==> src/rtl/turn_remote_rx_fsm.sv <==
// turn_remote_rx_fsm
// Receive side of the inter-board "space" link. It synchronises and
// glitch-filters the remote space level, then replays the remote player's
// press / hold / release / throw sequence as local index and throw controls.
// A line held high for too long in HOLD is reported as a stuck-line fault.

module turn_remote_rx_fsm #(
  parameter int unsigned FILTER_CYCLES = 16,
  parameter int unsigned THROW_CYCLES  = 65000000,
  parameter int unsigned HOLD_TIMEOUT  = 650000000
) (
  input  logic       clk,
  input  logic       rst,
  input  logic       space_pin_rx,
  input  logic       whose_turn,
  output logic [1:0] index,
  output logic       throw_enable,
  output logic       throw_done,
  output logic       rx_fault
);

  localparam logic [2:0] ST_IDLE  = 3'd0;
  localparam logic [2:0] ST_HOLD  = 3'd1;
  localparam logic [2:0] ST_THROW = 3'd2;
  localparam logic [2:0] ST_DONE  = 3'd3;
  localparam logic [2:0] ST_FAULT = 3'd4;

  localparam logic [31:0] FILT_LAST  = 32'(FILTER_CYCLES - 1);
  localparam logic [31:0] THROW_LAST = 32'(THROW_CYCLES - 1);
  localparam logic [31:0] HOLD_LAST  = 32'(HOLD_TIMEOUT - 1);

  // Synchroniser, filter and edge-detect state
  logic        sync1_q, sync1_d;
  logic        sync2_q, sync2_d;
  logic        filt_q, filt_d;
  logic        filt_dly_q, filt_dly_d;
  logic [31:0] filt_cnt_q, filt_cnt_d;
  logic        rise_s, fall_s;

  // Sequence FSM state
  logic [2:0]  state_q, state_d;
  logic [31:0] cnt_q, cnt_d;

  // Registered outputs
  logic [1:0]  index_q, index_d;
  logic        throw_enable_q, throw_enable_d;
  logic        throw_done_q, throw_done_d;
  logic        rx_fault_q, rx_fault_d;

  // Two-flop synchroniser on the asynchronous pin and the delayed filtered copy
  always_comb begin
    sync1_d    = space_pin_rx;
    sync2_d    = sync1_q;
    filt_dly_d = filt_q;
  end

  // Glitch filter: the filtered level moves only after a run of differing samples
  always_comb begin
    filt_d     = filt_q;
    filt_cnt_d = 32'd0;
    if (sync2_q != filt_q) begin
      if (filt_cnt_q < FILT_LAST) begin
        filt_cnt_d = filt_cnt_q + 32'd1;
      end else begin
        filt_d     = ~filt_q;
        filt_cnt_d = 32'd0;
      end
    end else begin
      filt_cnt_d = 32'd0;
    end
  end

  // Edge detection on the filtered level
  always_comb begin
    rise_s = filt_q & ~filt_dly_q;
    fall_s = ~filt_q & filt_dly_q;
  end

  // Next-state logic; a local turn overrides everything and parks the FSM in IDLE
  always_comb begin
    state_d = state_q;
    cnt_d   = cnt_q;
    case (state_q)
      ST_IDLE: begin
        cnt_d = 32'd0;
        if (rise_s) begin
          state_d = ST_HOLD;
        end else begin
          state_d = ST_IDLE;
        end
      end
      ST_HOLD: begin
        if (fall_s) begin
          state_d = ST_THROW;
          cnt_d   = 32'd0;
        end else if (cnt_q < HOLD_LAST) begin
          cnt_d = cnt_q + 32'd1;
        end else begin
          state_d = ST_FAULT;
          cnt_d   = 32'd0;
        end
      end
      ST_THROW: begin
        // A new press during the throw window is deliberately not latched.
        if (cnt_q < THROW_LAST) begin
          cnt_d = cnt_q + 32'd1;
        end else begin
          state_d = ST_DONE;
          cnt_d   = 32'd0;
        end
      end
      ST_DONE: begin
        state_d = ST_IDLE;
        cnt_d   = 32'd0;
      end
      ST_FAULT: begin
        cnt_d = 32'd0;
        if (!filt_q) begin
          state_d = ST_IDLE;
        end else begin
          state_d = ST_FAULT;
        end
      end
      default: begin
        state_d = ST_IDLE;
        cnt_d   = 32'd0;
      end
    endcase
    if (!whose_turn) begin
      state_d = ST_IDLE;
      cnt_d   = 32'd0;
    end else begin
      state_d = state_d;
    end
  end

  // Output decode from the next state so outputs appear together with the state
  always_comb begin
    index_d        = 2'd0;
    throw_enable_d = 1'b0;
    throw_done_d   = 1'b0;
    rx_fault_d     = 1'b0;
    case (state_d)
      ST_IDLE: begin
        index_d = 2'd0;
      end
      ST_HOLD: begin
        index_d = 2'd1;
      end
      ST_THROW: begin
        index_d        = 2'd2;
        throw_enable_d = 1'b1;
      end
      ST_DONE: begin
        index_d      = 2'd2;
        throw_done_d = 1'b1;
      end
      ST_FAULT: begin
        index_d    = 2'd0;
        rx_fault_d = 1'b1;
      end
      default: begin
        index_d = 2'd0;
      end
    endcase
  end

  // All state and output registers, synchronous active-low reset
  always_ff @(posedge clk) begin
    if (!rst) begin
      sync1_q        <= 1'b0;
      sync2_q        <= 1'b0;
      filt_q         <= 1'b0;
      filt_dly_q     <= 1'b0;
      filt_cnt_q     <= 32'd0;
      state_q        <= ST_IDLE;
      cnt_q          <= 32'd0;
      index_q        <= 2'd0;
      throw_enable_q <= 1'b0;
      throw_done_q   <= 1'b0;
      rx_fault_q     <= 1'b0;
    end else begin
      sync1_q        <= sync1_d;
      sync2_q        <= sync2_d;
      filt_q         <= filt_d;
      filt_dly_q     <= filt_dly_d;
      filt_cnt_q     <= filt_cnt_d;
      state_q        <= state_d;
      cnt_q          <= cnt_d;
      index_q        <= index_d;
      throw_enable_q <= throw_enable_d;
      throw_done_q   <= throw_done_d;
      rx_fault_q     <= rx_fault_d;
    end
  end

  assign index        = index_q;
  assign throw_enable = throw_enable_q;
  assign throw_done   = throw_done_q;
  assign rx_fault     = rx_fault_q;

endmodule

==> config.mk <==
export PLATFORM = asap7
export DESIGN_NAME = turn_remote_rx_fsm
export DESIGN_NICKNAME = d
export VERILOG_FILES = /design/src/rtl/turn_remote_rx_fsm.sv
export SDC_FILE = /design/constraint.sdc
export NUM_CORES = 1
export LEC_CHECK = 0
export CAP_MARGIN = 20
export CORE_UTILIZATION = 60
export CORNER = TC
export CTS_CLUSTER_SIZE = 30
export DETAILED_ROUTE_END_ITERATION = 16
export DONT_BUFFER_PORTS = 1
export PLACE_DENSITY = 0.78
export REMOVE_ABC_BUFFERS = 1
export SETUP_SLACK_MARGIN = 50.0
export SYNTH_ARGS = -nofsm -noshare
export SYNTH_HDL_FRONTEND = slang
export SYNTH_SLANG_ARGS = --single-unit
==> constraint.sdc <==
# times in ps, capacitances in fF
create_clock -name clk -period 1140 [get_ports clk]
set_clock_uncertainty 5 [all_clocks]
set_input_delay 57 -clock clk [delete_from_list [all_inputs] [get_ports clk]]
set_output_delay 57 -clock clk [all_outputs]
set_load 0.5 [all_outputs]
==> results of run 1 <==
-- flip-flops by register name, indices dropped and copies added, names as in the netlist --
register      flops
cnt_q            30
sync2_q           1
sync1_q           1
index             2
filt_cnt_q       32
filt_dly_q        1
filt_dly_d        1
throw_enable      1
state_q           3
throw_done        1
-- cell type report --
| cell class | count | area [µm²] |
|---|---|---|
| Multi-Input combinational cell | 167 | 16.6 |
| Inverter | 16 | 0.700 |
| Clock buffer | 12 | 1.97 |
| Tap cell | 58 | 1.69 |
| Fill cell | 321 | 17.8 |
| Tie cell | 28 | 1.22 |
| Clock inverter | 4 | 0.889 |
| Timing Repair Buffer | 6 | 0.437 |
| Sequential cell | 73 | 21.3 |
-- per-layer routing --
layer	vias to the layer above	wire length [µm]	part of all wire [%]
M1	968	-	-
M5	0	14	2.9
M6	0	0	0
M2	1166	199	41
M4	14	27	5.6
M7	-	0	0
M3	59	242	50
-- worst min-delay path by stage --
stage | endpoint | slack, ps | cells past startpoint
3_3_place_gp | sync2_q | 56 | 2
2_1_floorplan | sync2_q | 55 | 2
4_1_cts | filt_cnt_q[3] | 0.1 | 2
5_1_grt | index[0] | 0.2 | 2
3_5_place_dp | sync2_q | 56 | 2
6_report | index[0] | 6 | 2
-- stage by stage --
step,utilization [%],area [µm²],power [W]
5_1_grt,71.5,44.8,0.000147
3_3_place_gp,66.3,41.5,0.0000804
2_1_floorplan,-,39.8,0.0000803
4_1_cts,71.4,44.7,0.000145
3_5_place_dp,66.3,41.5,0.0000804
6_report,71.5,44.8,0.000145
-- cells in the final DEF, fill, tap and decap left out, types with 5 or more instances in the layout --
cell type,instances
DFFHQNx1,73
AND3x1,30
TIELOx1,28
NAND2x1,26
AND2x2,17
INVx1,16
BUFx2,15
OR3x1,14
OR4x1,13
OR2x2,13
AND4x1,7
XOR2x2,7
OR5x1,5
OA21x2,5
AND5x1,5
OAI21x1,5
-- power groups by stage --
stage,combinational [W],clock [W],sequential [W]
after floorplan,0.00000116,0,0.0000791
final,0.00000166,0.0000671,0.0000759
after detailed placement,0.00000124,0,0.0000792
after CTS,0.00000155,0.0000679,0.0000759
after global placement,0.00000123,0,0.0000792
after global routing,0.00000179,0.0000697,0.0000759
-- worst register-to-register path, stage delays in order, from the launching register on --
cell,delay (ps)
DFFHQNx1,76
OR5x2,74
OA211x2,39
OR5x1,52
AND2x2,24
AO32x1,98
OA211x2,85
-- cell families (layout without fill, tap and decap cells) --
logic type | count (synthesis) | count (layout) | share of synthesized area, %
compound gates | 21 | 21 | 6.10
other cells | 1 | 28 | 0.112
xor+xnor | 8 | 8 | 3.29
buf+inv | 21 | 38 | 2.77
flops | 73 | 73 | 54.6
simple gates | 138 | 138 | 33.1
-- timing repair --
| action | CTS | global route |
|---|---|---|
| endpoints found under the setup margin | 0 | 0 |
| hold endpoints to repair | 4 | 2 |
| hold buffers | 5 | 1 |
==> flow_summary.ini, run 1 <==
[drt]
wl_per_cell_um = 1.33
first_iter_violations = 92
vias_per_cell = 6.06
vias = 2207
postRouteAntennaNets = 0
drt-total-wl_um = 484
dr.pass1.iters = 4
route.detailed.drc = 0

[grt]
gr-usage-m3_pct = 13.2
grt_max_degree = 31
busiest_layer = M2
grt_pass1_vias = 2075
grt_pass1_wl_um = 836
track_usage_pct = 6.50
globalRoutem2Util_pct = 13.3
gr-usage-m4_pct = 2.64
grt-ovfl-total = 0

[worst_setup_path]
path_max_fanout = 30
critical_path_buf_inv_count = 0
cp_slowest_cell = AO32x1
critPathArrivalTime_ps = 513
path_cells = OR5x2 > OA211x2 > OR5x1 > AND2x2 > AO32x1 > OA211x2
crit_path_end = cnt_q[24]
reg2reg_depth = 6
slowest_delay_ps = 98
critPathLaunch = cnt_q[0]
crit_path_frequent_cell = OA211x2
cp_top_family = compound AO/OA/AOI/OAI gates
crit_required_ps = 1196
worstReg2RegStart = cnt_q[0]
cp-end-kind = flip-flop
worstSetupPathType = flip-flop to flip-flop
r2r-end = cnt_q[24]
r2r_slack_ps = 684
start_kind = flip-flop
cp.depth = 6

[yosys]
ys_seq_area_share_pct = 54.6
ys_warn_count = 1
syn_avg_cell_area_um2 = 0.149
async_flop_share_pct = 0
ys.flop_type = DFFHQNx1
syn_inst = 262
yosysTopAreaCell = DFFHQNx1
synth_cell_types = 28
synth_area_um2 = 39.0
yosysMostFrequentCell = DFFHQNx1
yosys-top-cells-area = DFFHQNx1 55%, AND3x1 6.7%, NAND2x1 5.8%
synth_seq_cells = 73
ys_top_cells_by_count = 73 x DFFHQNx1, 30 x AND3x1, 26 x NAND2x1
synth_top_area_share_pct = 54.6

[power_and_ir_drop]
swShare_pct = 22.0
internal_power_w = 0.000113
comb_power_share_pct = 1.1
seqPwrFrac_pct = 52.5
p_sw_w = 0.0000318
power.density_mw_per_mm2 = 3230
ir_drop_mv = 0.852
leakage_nw = 39.0
clockPowerShare_pct = 46.4

[sta]
tightest_slew_ps = 204
finalSetupViolCount = 0
rsz0062_at_grt = false
max_freq_mhz = 2190
post-route-period-util_pct = 40.0
finalMaxSlewViolations = 0
timing.hold.ws_ps = 5.70
fin_tns_setup_ps = 0
hold_viol = 0
layout_setup_ws_ps = 684
slew_headroom_pct = 36.2
period_needed_ps = 456

[clock_tree]
clock_path_buffers = 2
cts_setup_buffers = 0
cts_buffers = 9
clockRootBuffer = BUFx2
cts_tree = built
clk_pin_slew_ps = 41
clock_latency_ps = 67
cts.sinks = 73
htree_levels = 3
cts-resized-gates = 0

[placement]
io_buffers = 0
place_ws_ps = 692
dpl.hpwl_um = 337
dp.cells = 342
routabilityCongestion = 0.523

[finish]
n_antenna_cell = 0
instances_no_fill = 364
drive_above_1_share_pct = 24.2
layout.nets = 305
areaGrowthSynthToFinish_pct = 14.9

[floorplanning]
dieHeight_um = 10.1
core_area_um2 = 62.6
rows = 29
initial_core_util_pct = 62.3
die_x_um = 10.1
ios = 9
fp.dieArea_um2 = 101

[job]
drv_cap = 0

[run_status]
outcome = completed

[worst_hold_path]
min-delay-start = rst
hp-class = primary input to flip-flop
No activity file was read; power rests on OpenSTA's default activity.
==> run 2, diff against run 1 <==
Clock period 1140 ps to 450 ps, I/O delays scaled along.
==> flow_summary.ini, run 2 (synthesized netlist as in run 1, its figures left out) <==
[drt]
wl_per_cell_um = 1.27
vias_per_cell = 6.03
postRouteAntennaNets = 0
dr.pass1.iters = 3
vias = 2257
drt-total-wl_um = 475
first_iter_violations = 42
route.detailed.drc = 0

[finish]
fin_area_um2 = 44.8
reg_top3 = filt_cnt_q: 32 flops, cnt_q: 30 flops, state_q: 3 flops
regMostFlops = filt_cnt_q
final_cell_mix = 73 x DFFHQNx1, 30 x AND3x1, 28 x TIELOx1
final_common_cell = DFFHQNx1
instances_no_fill = 374
layout.nets = 315
drive_above_1_share_pct = 26.9
largest_reg_flops = 32
areaGrowthSynthToFinish_pct = 15.1
nFillCells = 326
n_antenna_cell = 0

[worst_setup_path]
slowest_delay_ps = 73
cp-end-kind = flip-flop
worstSetupPathType = flip-flop to flip-flop
worstReg2RegStart = cnt_q[2]
cp_slowest_cell = OR5x2
r2r_slack_ps = 60
path_cells = OR5x2 > OR4x1 > OR5x2 > OR4x1 > XOR2x2 > AND2x4
start_kind = flip-flop
reg2reg_depth = 6
critPathArrivalTime_ps = 438
r2r-end = cnt_q[23]
crit_required_ps = 498
path_max_fanout = 8

[run_status]
outcome = completed

[clock_tree]
clock_latency_ps = 65
htree_levels = 3
clock_path_buffers = 2
cts.sinks = 73
clk_pin_slew_ps = 41
cts_tree = built
cts_buffers = 9
clockRootBuffer = BUFx2

[sta]
slew_headroom_pct = 77.1
finalSetupViolCount = 0
rsz0062_at_grt = false
max_freq_mhz = 2560
period_needed_ps = 390
finalMaxSlewViolations = 0
fin_tns_setup_ps = 0
tightest_slew_ps = 73.3
hold_viol = 0
layout_setup_ws_ps = 60.0
post-route-period-util_pct = 86.7

[worst_hold_path]
holdPathEnd = index[0]
min_path_cells = 4
hp-class = primary input to flip-flop
min-delay-start = whose_turn

[grt]
grt_pass1_wl_um = 823
grt_max_degree = 15
grt_pass1_vias = 2133
grt-ovfl-total = 0
track_usage_pct = 6.43

[floorplanning]
dieHeight_um = 10.1
die_x_um = 10.1
fp.dieArea_um2 = 101
ios = 9
initial_core_util_pct = 62.3
core_area_um2 = 62.6
rows = 29

[power_and_ir_drop]
power.density_mw_per_mm2 = 7230
leakage_nw = 39.2
p_total_w = 0.000324
ir_drop_mv = 1.56

[placement]
placedInstanceArea_um2 = 41.6
routabilityCongestion = 0.542
place_ws_ps = 46.4
io_buffers = 0
dpl.hpwl_um = 338
dp.cells = 344

[job]
drv_cap = 0
[run 2: cell types whose count changed in the layout (fill, tap and decap cells not counted)]
cell | before | now
BUFx2 | 15 | 20
BUFx3 | 0 | 5
BUFx24 | 3 | 1
BUFx4f | 0 | 1
INVx3 | 0 | 1
INVx5 | 1 | 2
INVx8 | 1 | 0
OR5x1 | 5 | 4
OR5x2 | 1 | 2
[run 2: layout make-up]
| cell class | count | area (µm²) | share of cell area (%) |
|---|---|---|---|
| Sequential cell | 73 | 21.3 | 47.5 |
| Tie cell | 28 | 1.22 | 2.73 |
| Clock inverter | 5 | 0.919 | 2.05 |
| Timing Repair Buffer | 16 | 1.24 | 2.76 |
| Inverter | 16 | 0.700 | 1.56 |
| Multi-Input combinational cell | 167 | 16.6 | 37.0 |
| Tap cell | 58 | 1.69 | 3.77 |
| Clock buffer | 11 | 1.21 | 2.70 |
[run 2: layer usage]
layer  up-vias  GRT usage (%)  wire (µm)  part of all wire (%)
M7           -              0          0                     0
M3          60           12.6        231                    49
M6           0              0          0                     0
M2        1190           13.1        203                    43
M5           0           3.72         17                   3.6
M4          19           2.23         21                   4.4
M1         988              -          -                     -
[run 2: what timing repair did]
action                                  in CTS  in global routing
endpoints found under the setup margin       3                  2
pin swaps                                    0                  1
endpoints found under the hold margin       15                  0
resized for setup                            0                  1
hold buffers                                11                  0
setup buffers                                2                  1
[run 2: report_power, final]
group	switching [W]	leakage [nW]	internal, W	total (W)
logic	0.00000251	20.8	0.00000247	0.00000500
registers	0.00000118	16.3	0.000191	0.000192
clock network	0.0000737	2.08	0.0000532	0.000127
total	0.0000774	39.2	0.000247	0.000324
[run 2: how the worst max path moves through the flow]
| stage | start | to | slack (ps) | cells past startpoint |
|---|---|---|---|---|
| after floorplan | cnt_q[0] | cnt_q[24] | 35 | 6 |
| after global placement | cnt_q[0] | cnt_q[27] | 50 | 6 |
| after detailed placement | cnt_q[0] | cnt_q[23] | 46 | 6 |
| after CTS | cnt_q[2] | cnt_q[23] | 52 | 6 |
| after global routing | cnt_q[2] | cnt_q[23] | 53 | 6 |
| final | cnt_q[2] | cnt_q[23] | 60 | 6 |
[run 2: stage by stage]
stage	hold WS (ps)	util, %
detailed placement	23.7	66.5
finish	5.18	71.7
global route	2.49	71.7
CTS	3.62	71.5
global placement	23.8	66.5
floorplan	23.5	-
[run 2: critical path, delay by kind of cell (launching register included)]
kind	cells	cell delay, ps
xor+xnor	1	40
simple gates	5	264
flops	1	70
==> run 3, diff against run 2 <==
Settings changed: CTS_CLUSTER_DIAMETER set to 20, PLACE_DENSITY 0.78 to 0.88.
==> flow_summary.ini, run 3 (synthesized netlist as in run 1, its figures left out) <==
[finish]
reg_top3 = filt_cnt_q: 32 flops, cnt_q: 30 flops, state_q: 3 flops
drive_above_1_share_pct = 27.4
final_common_cell = DFFHQNx1
post-route-util_pct = 72.1
multi_input_area_um2 = 16.6
regArea_um2 = 21.3
largest_reg_flops = 32
n_antenna_cell = 0
layout.nets = 317
areaGrowthSynthToFinish_pct = 15.7
regMostFlops = filt_cnt_q
final_cell_mix = 73 x DFFHQNx1, 30 x AND3x1, 28 x TIELOx1
nFillCells = 272

[power_and_ir_drop]
internal_power_w = 0.000245
clockPowerShare_pct = 39.9
p_sw_w = 0.0000829
p_total_w = 0.000328
power.density_mw_per_mm2 = 7280
swShare_pct = 25.3
seqPwrFrac_pct = 58.6
ir_drop_mv = 2.60
comb_power_share_pct = 1.5
leakage_nw = 39.7

[clock_tree]
cts.sinks = 73
clock_latency_ps = 67
cts_tree = built
cts_buffers = 9
clk_pin_slew_ps = 44
clockRootBuffer = BUFx2
htree_levels = 3
clock_path_buffers = 2

[grt]
grt_pass1_wl_um = 910
grt-ovfl-total = 0
grt_max_degree = 22
grt_pass1_vias = 2177
track_usage_pct = 7.06

[sta]
post-route-period-util_pct = 87.7
period_needed_ps = 395
fin_tns_setup_ps = 0
hold_viol = 0
finalSetupViolCount = 0
max_freq_mhz = 2530
slew_headroom_pct = 75.2
tightest_slew_ps = 79.2
rsz0062_at_grt = false
layout_setup_ws_ps = 55.2
finalMaxSlewViolations = 0

[worst_setup_path]
crit_required_ps = 512
worstSetupPathType = flip-flop to flip-flop
start_kind = flip-flop
r2r_slack_ps = 55
cp-end-kind = flip-flop
critPathArrivalTime_ps = 456
path_max_fanout = 21

[worst_hold_path]
hp-class = primary input to flip-flop

[drt]
first_iter_violations = 36
wl_per_cell_um = 1.41
postRouteAntennaNets = 0
dr.pass1.iters = 4
wl_m2_um = 212
m4_length_um = 36
vias = 2384
routed-wl-m3_um = 268
route.detailed.drc = 0
drt-total-wl_um = 531
vias_per_cell = 6.34

[placement]
routabilityCongestion = 0.550
io_buffers = 0
place_ws_ps = 43.7
dpl.hpwl_um = 346

[floorplanning]
die_x_um = 10.1
core_area_um2 = 62.6
fp.dieArea_um2 = 101
ios = 9
initial_core_util_pct = 62.3
rows = 29
dieHeight_um = 10.1

[job]
drv_cap = 0

[run_status]
outcome = completed
-- run 3: changes by cell type in the layout (fill, tap and decap cells not counted), sizes merged --
cell | previous run | this run
BUF | 27 | 28
INV | 19 | 20
-- run 3: power groups by stage --
stage	logic, W	registers (W)	clock network (W)
6_report	0.00000505	0.000192	0.000131
5_1_grt	0.00000540	0.000192	0.000140
4_1_cts	0.00000486	0.000192	0.000132
3_5_place_dp	0.00000312	0.000201	0
3_3_place_gp	0.00000309	0.000201	0
2_1_floorplan	0.00000291	0.000200	0
-- run 3: final cells by class --
| type | instances | share of cell area [%] |
|---|---|---|
| Sequential cell | 73 | 47.2 |
| Clock inverter | 6 | 2.46 |
| Timing Repair Buffer | 18 | 3.14 |
| Clock buffer | 10 | 2.42 |
| Tie cell | 28 | 2.72 |
| Tap cell | 58 | 3.75 |
| Inverter | 16 | 1.55 |
| Multi-Input combinational cell | 167 | 36.8 |
-- run 3: repair_timing --
item,in CTS,in global routing
setup buffers,4,2
resized for setup,1,0
pin swaps,0,2
endpoints found under the hold margin,15,0
hold buffers,11,0
endpoints found under the setup margin,6,5
-- run 3: final timing paths --
path / end / from / cells past startpoint
setup / recovery: cnt_q[1] / cnt_q[3] / 7
hold / removal: index[0] / whose_turn / 4
setup reg to reg: cnt_q[1] / cnt_q[3] / 7
hold reg to reg: filt_cnt_q[3] / filt_cnt_q[3] / 2
-- run 3: critical path, cell delays in order (launching register included) --
cell	delay (ps)
DFFHQNx1	64
OR5x2	70
OA211x2	40
OR5x1	52
AND2x2	24
AO32x1	54
BUFx3	48
AND2x2	32
-- run 3: stage by stage --
| stage | hold WS, ps | area [µm²] | instances |
|---|---|---|---|
| after floorplan | 23.5 | 39.8 | 284 |
| after global placement | 23.6 | 41.6 | 343 |
| after detailed placement | 23.9 | 41.6 | 343 |
| after CTS | 3.54 | 44.9 | 374 |
| after global routing | 0.569 | 45.1 | 376 |
| final | 5.82 | 45.1 | 376 |
-- run 3: metal layers --
layer | GRT usage, % | vias up | part of all wire [%]
M3 | 14.0 | 98 | 50
M6 | 0 | 0 | 0
M1 | - | 992 | -
M4 | 2.88 | 16 | 6.8
M7 | 0 | - | 0
M2 | 14.9 | 1278 | 40
M5 | 2.83 | 0 | 2.6
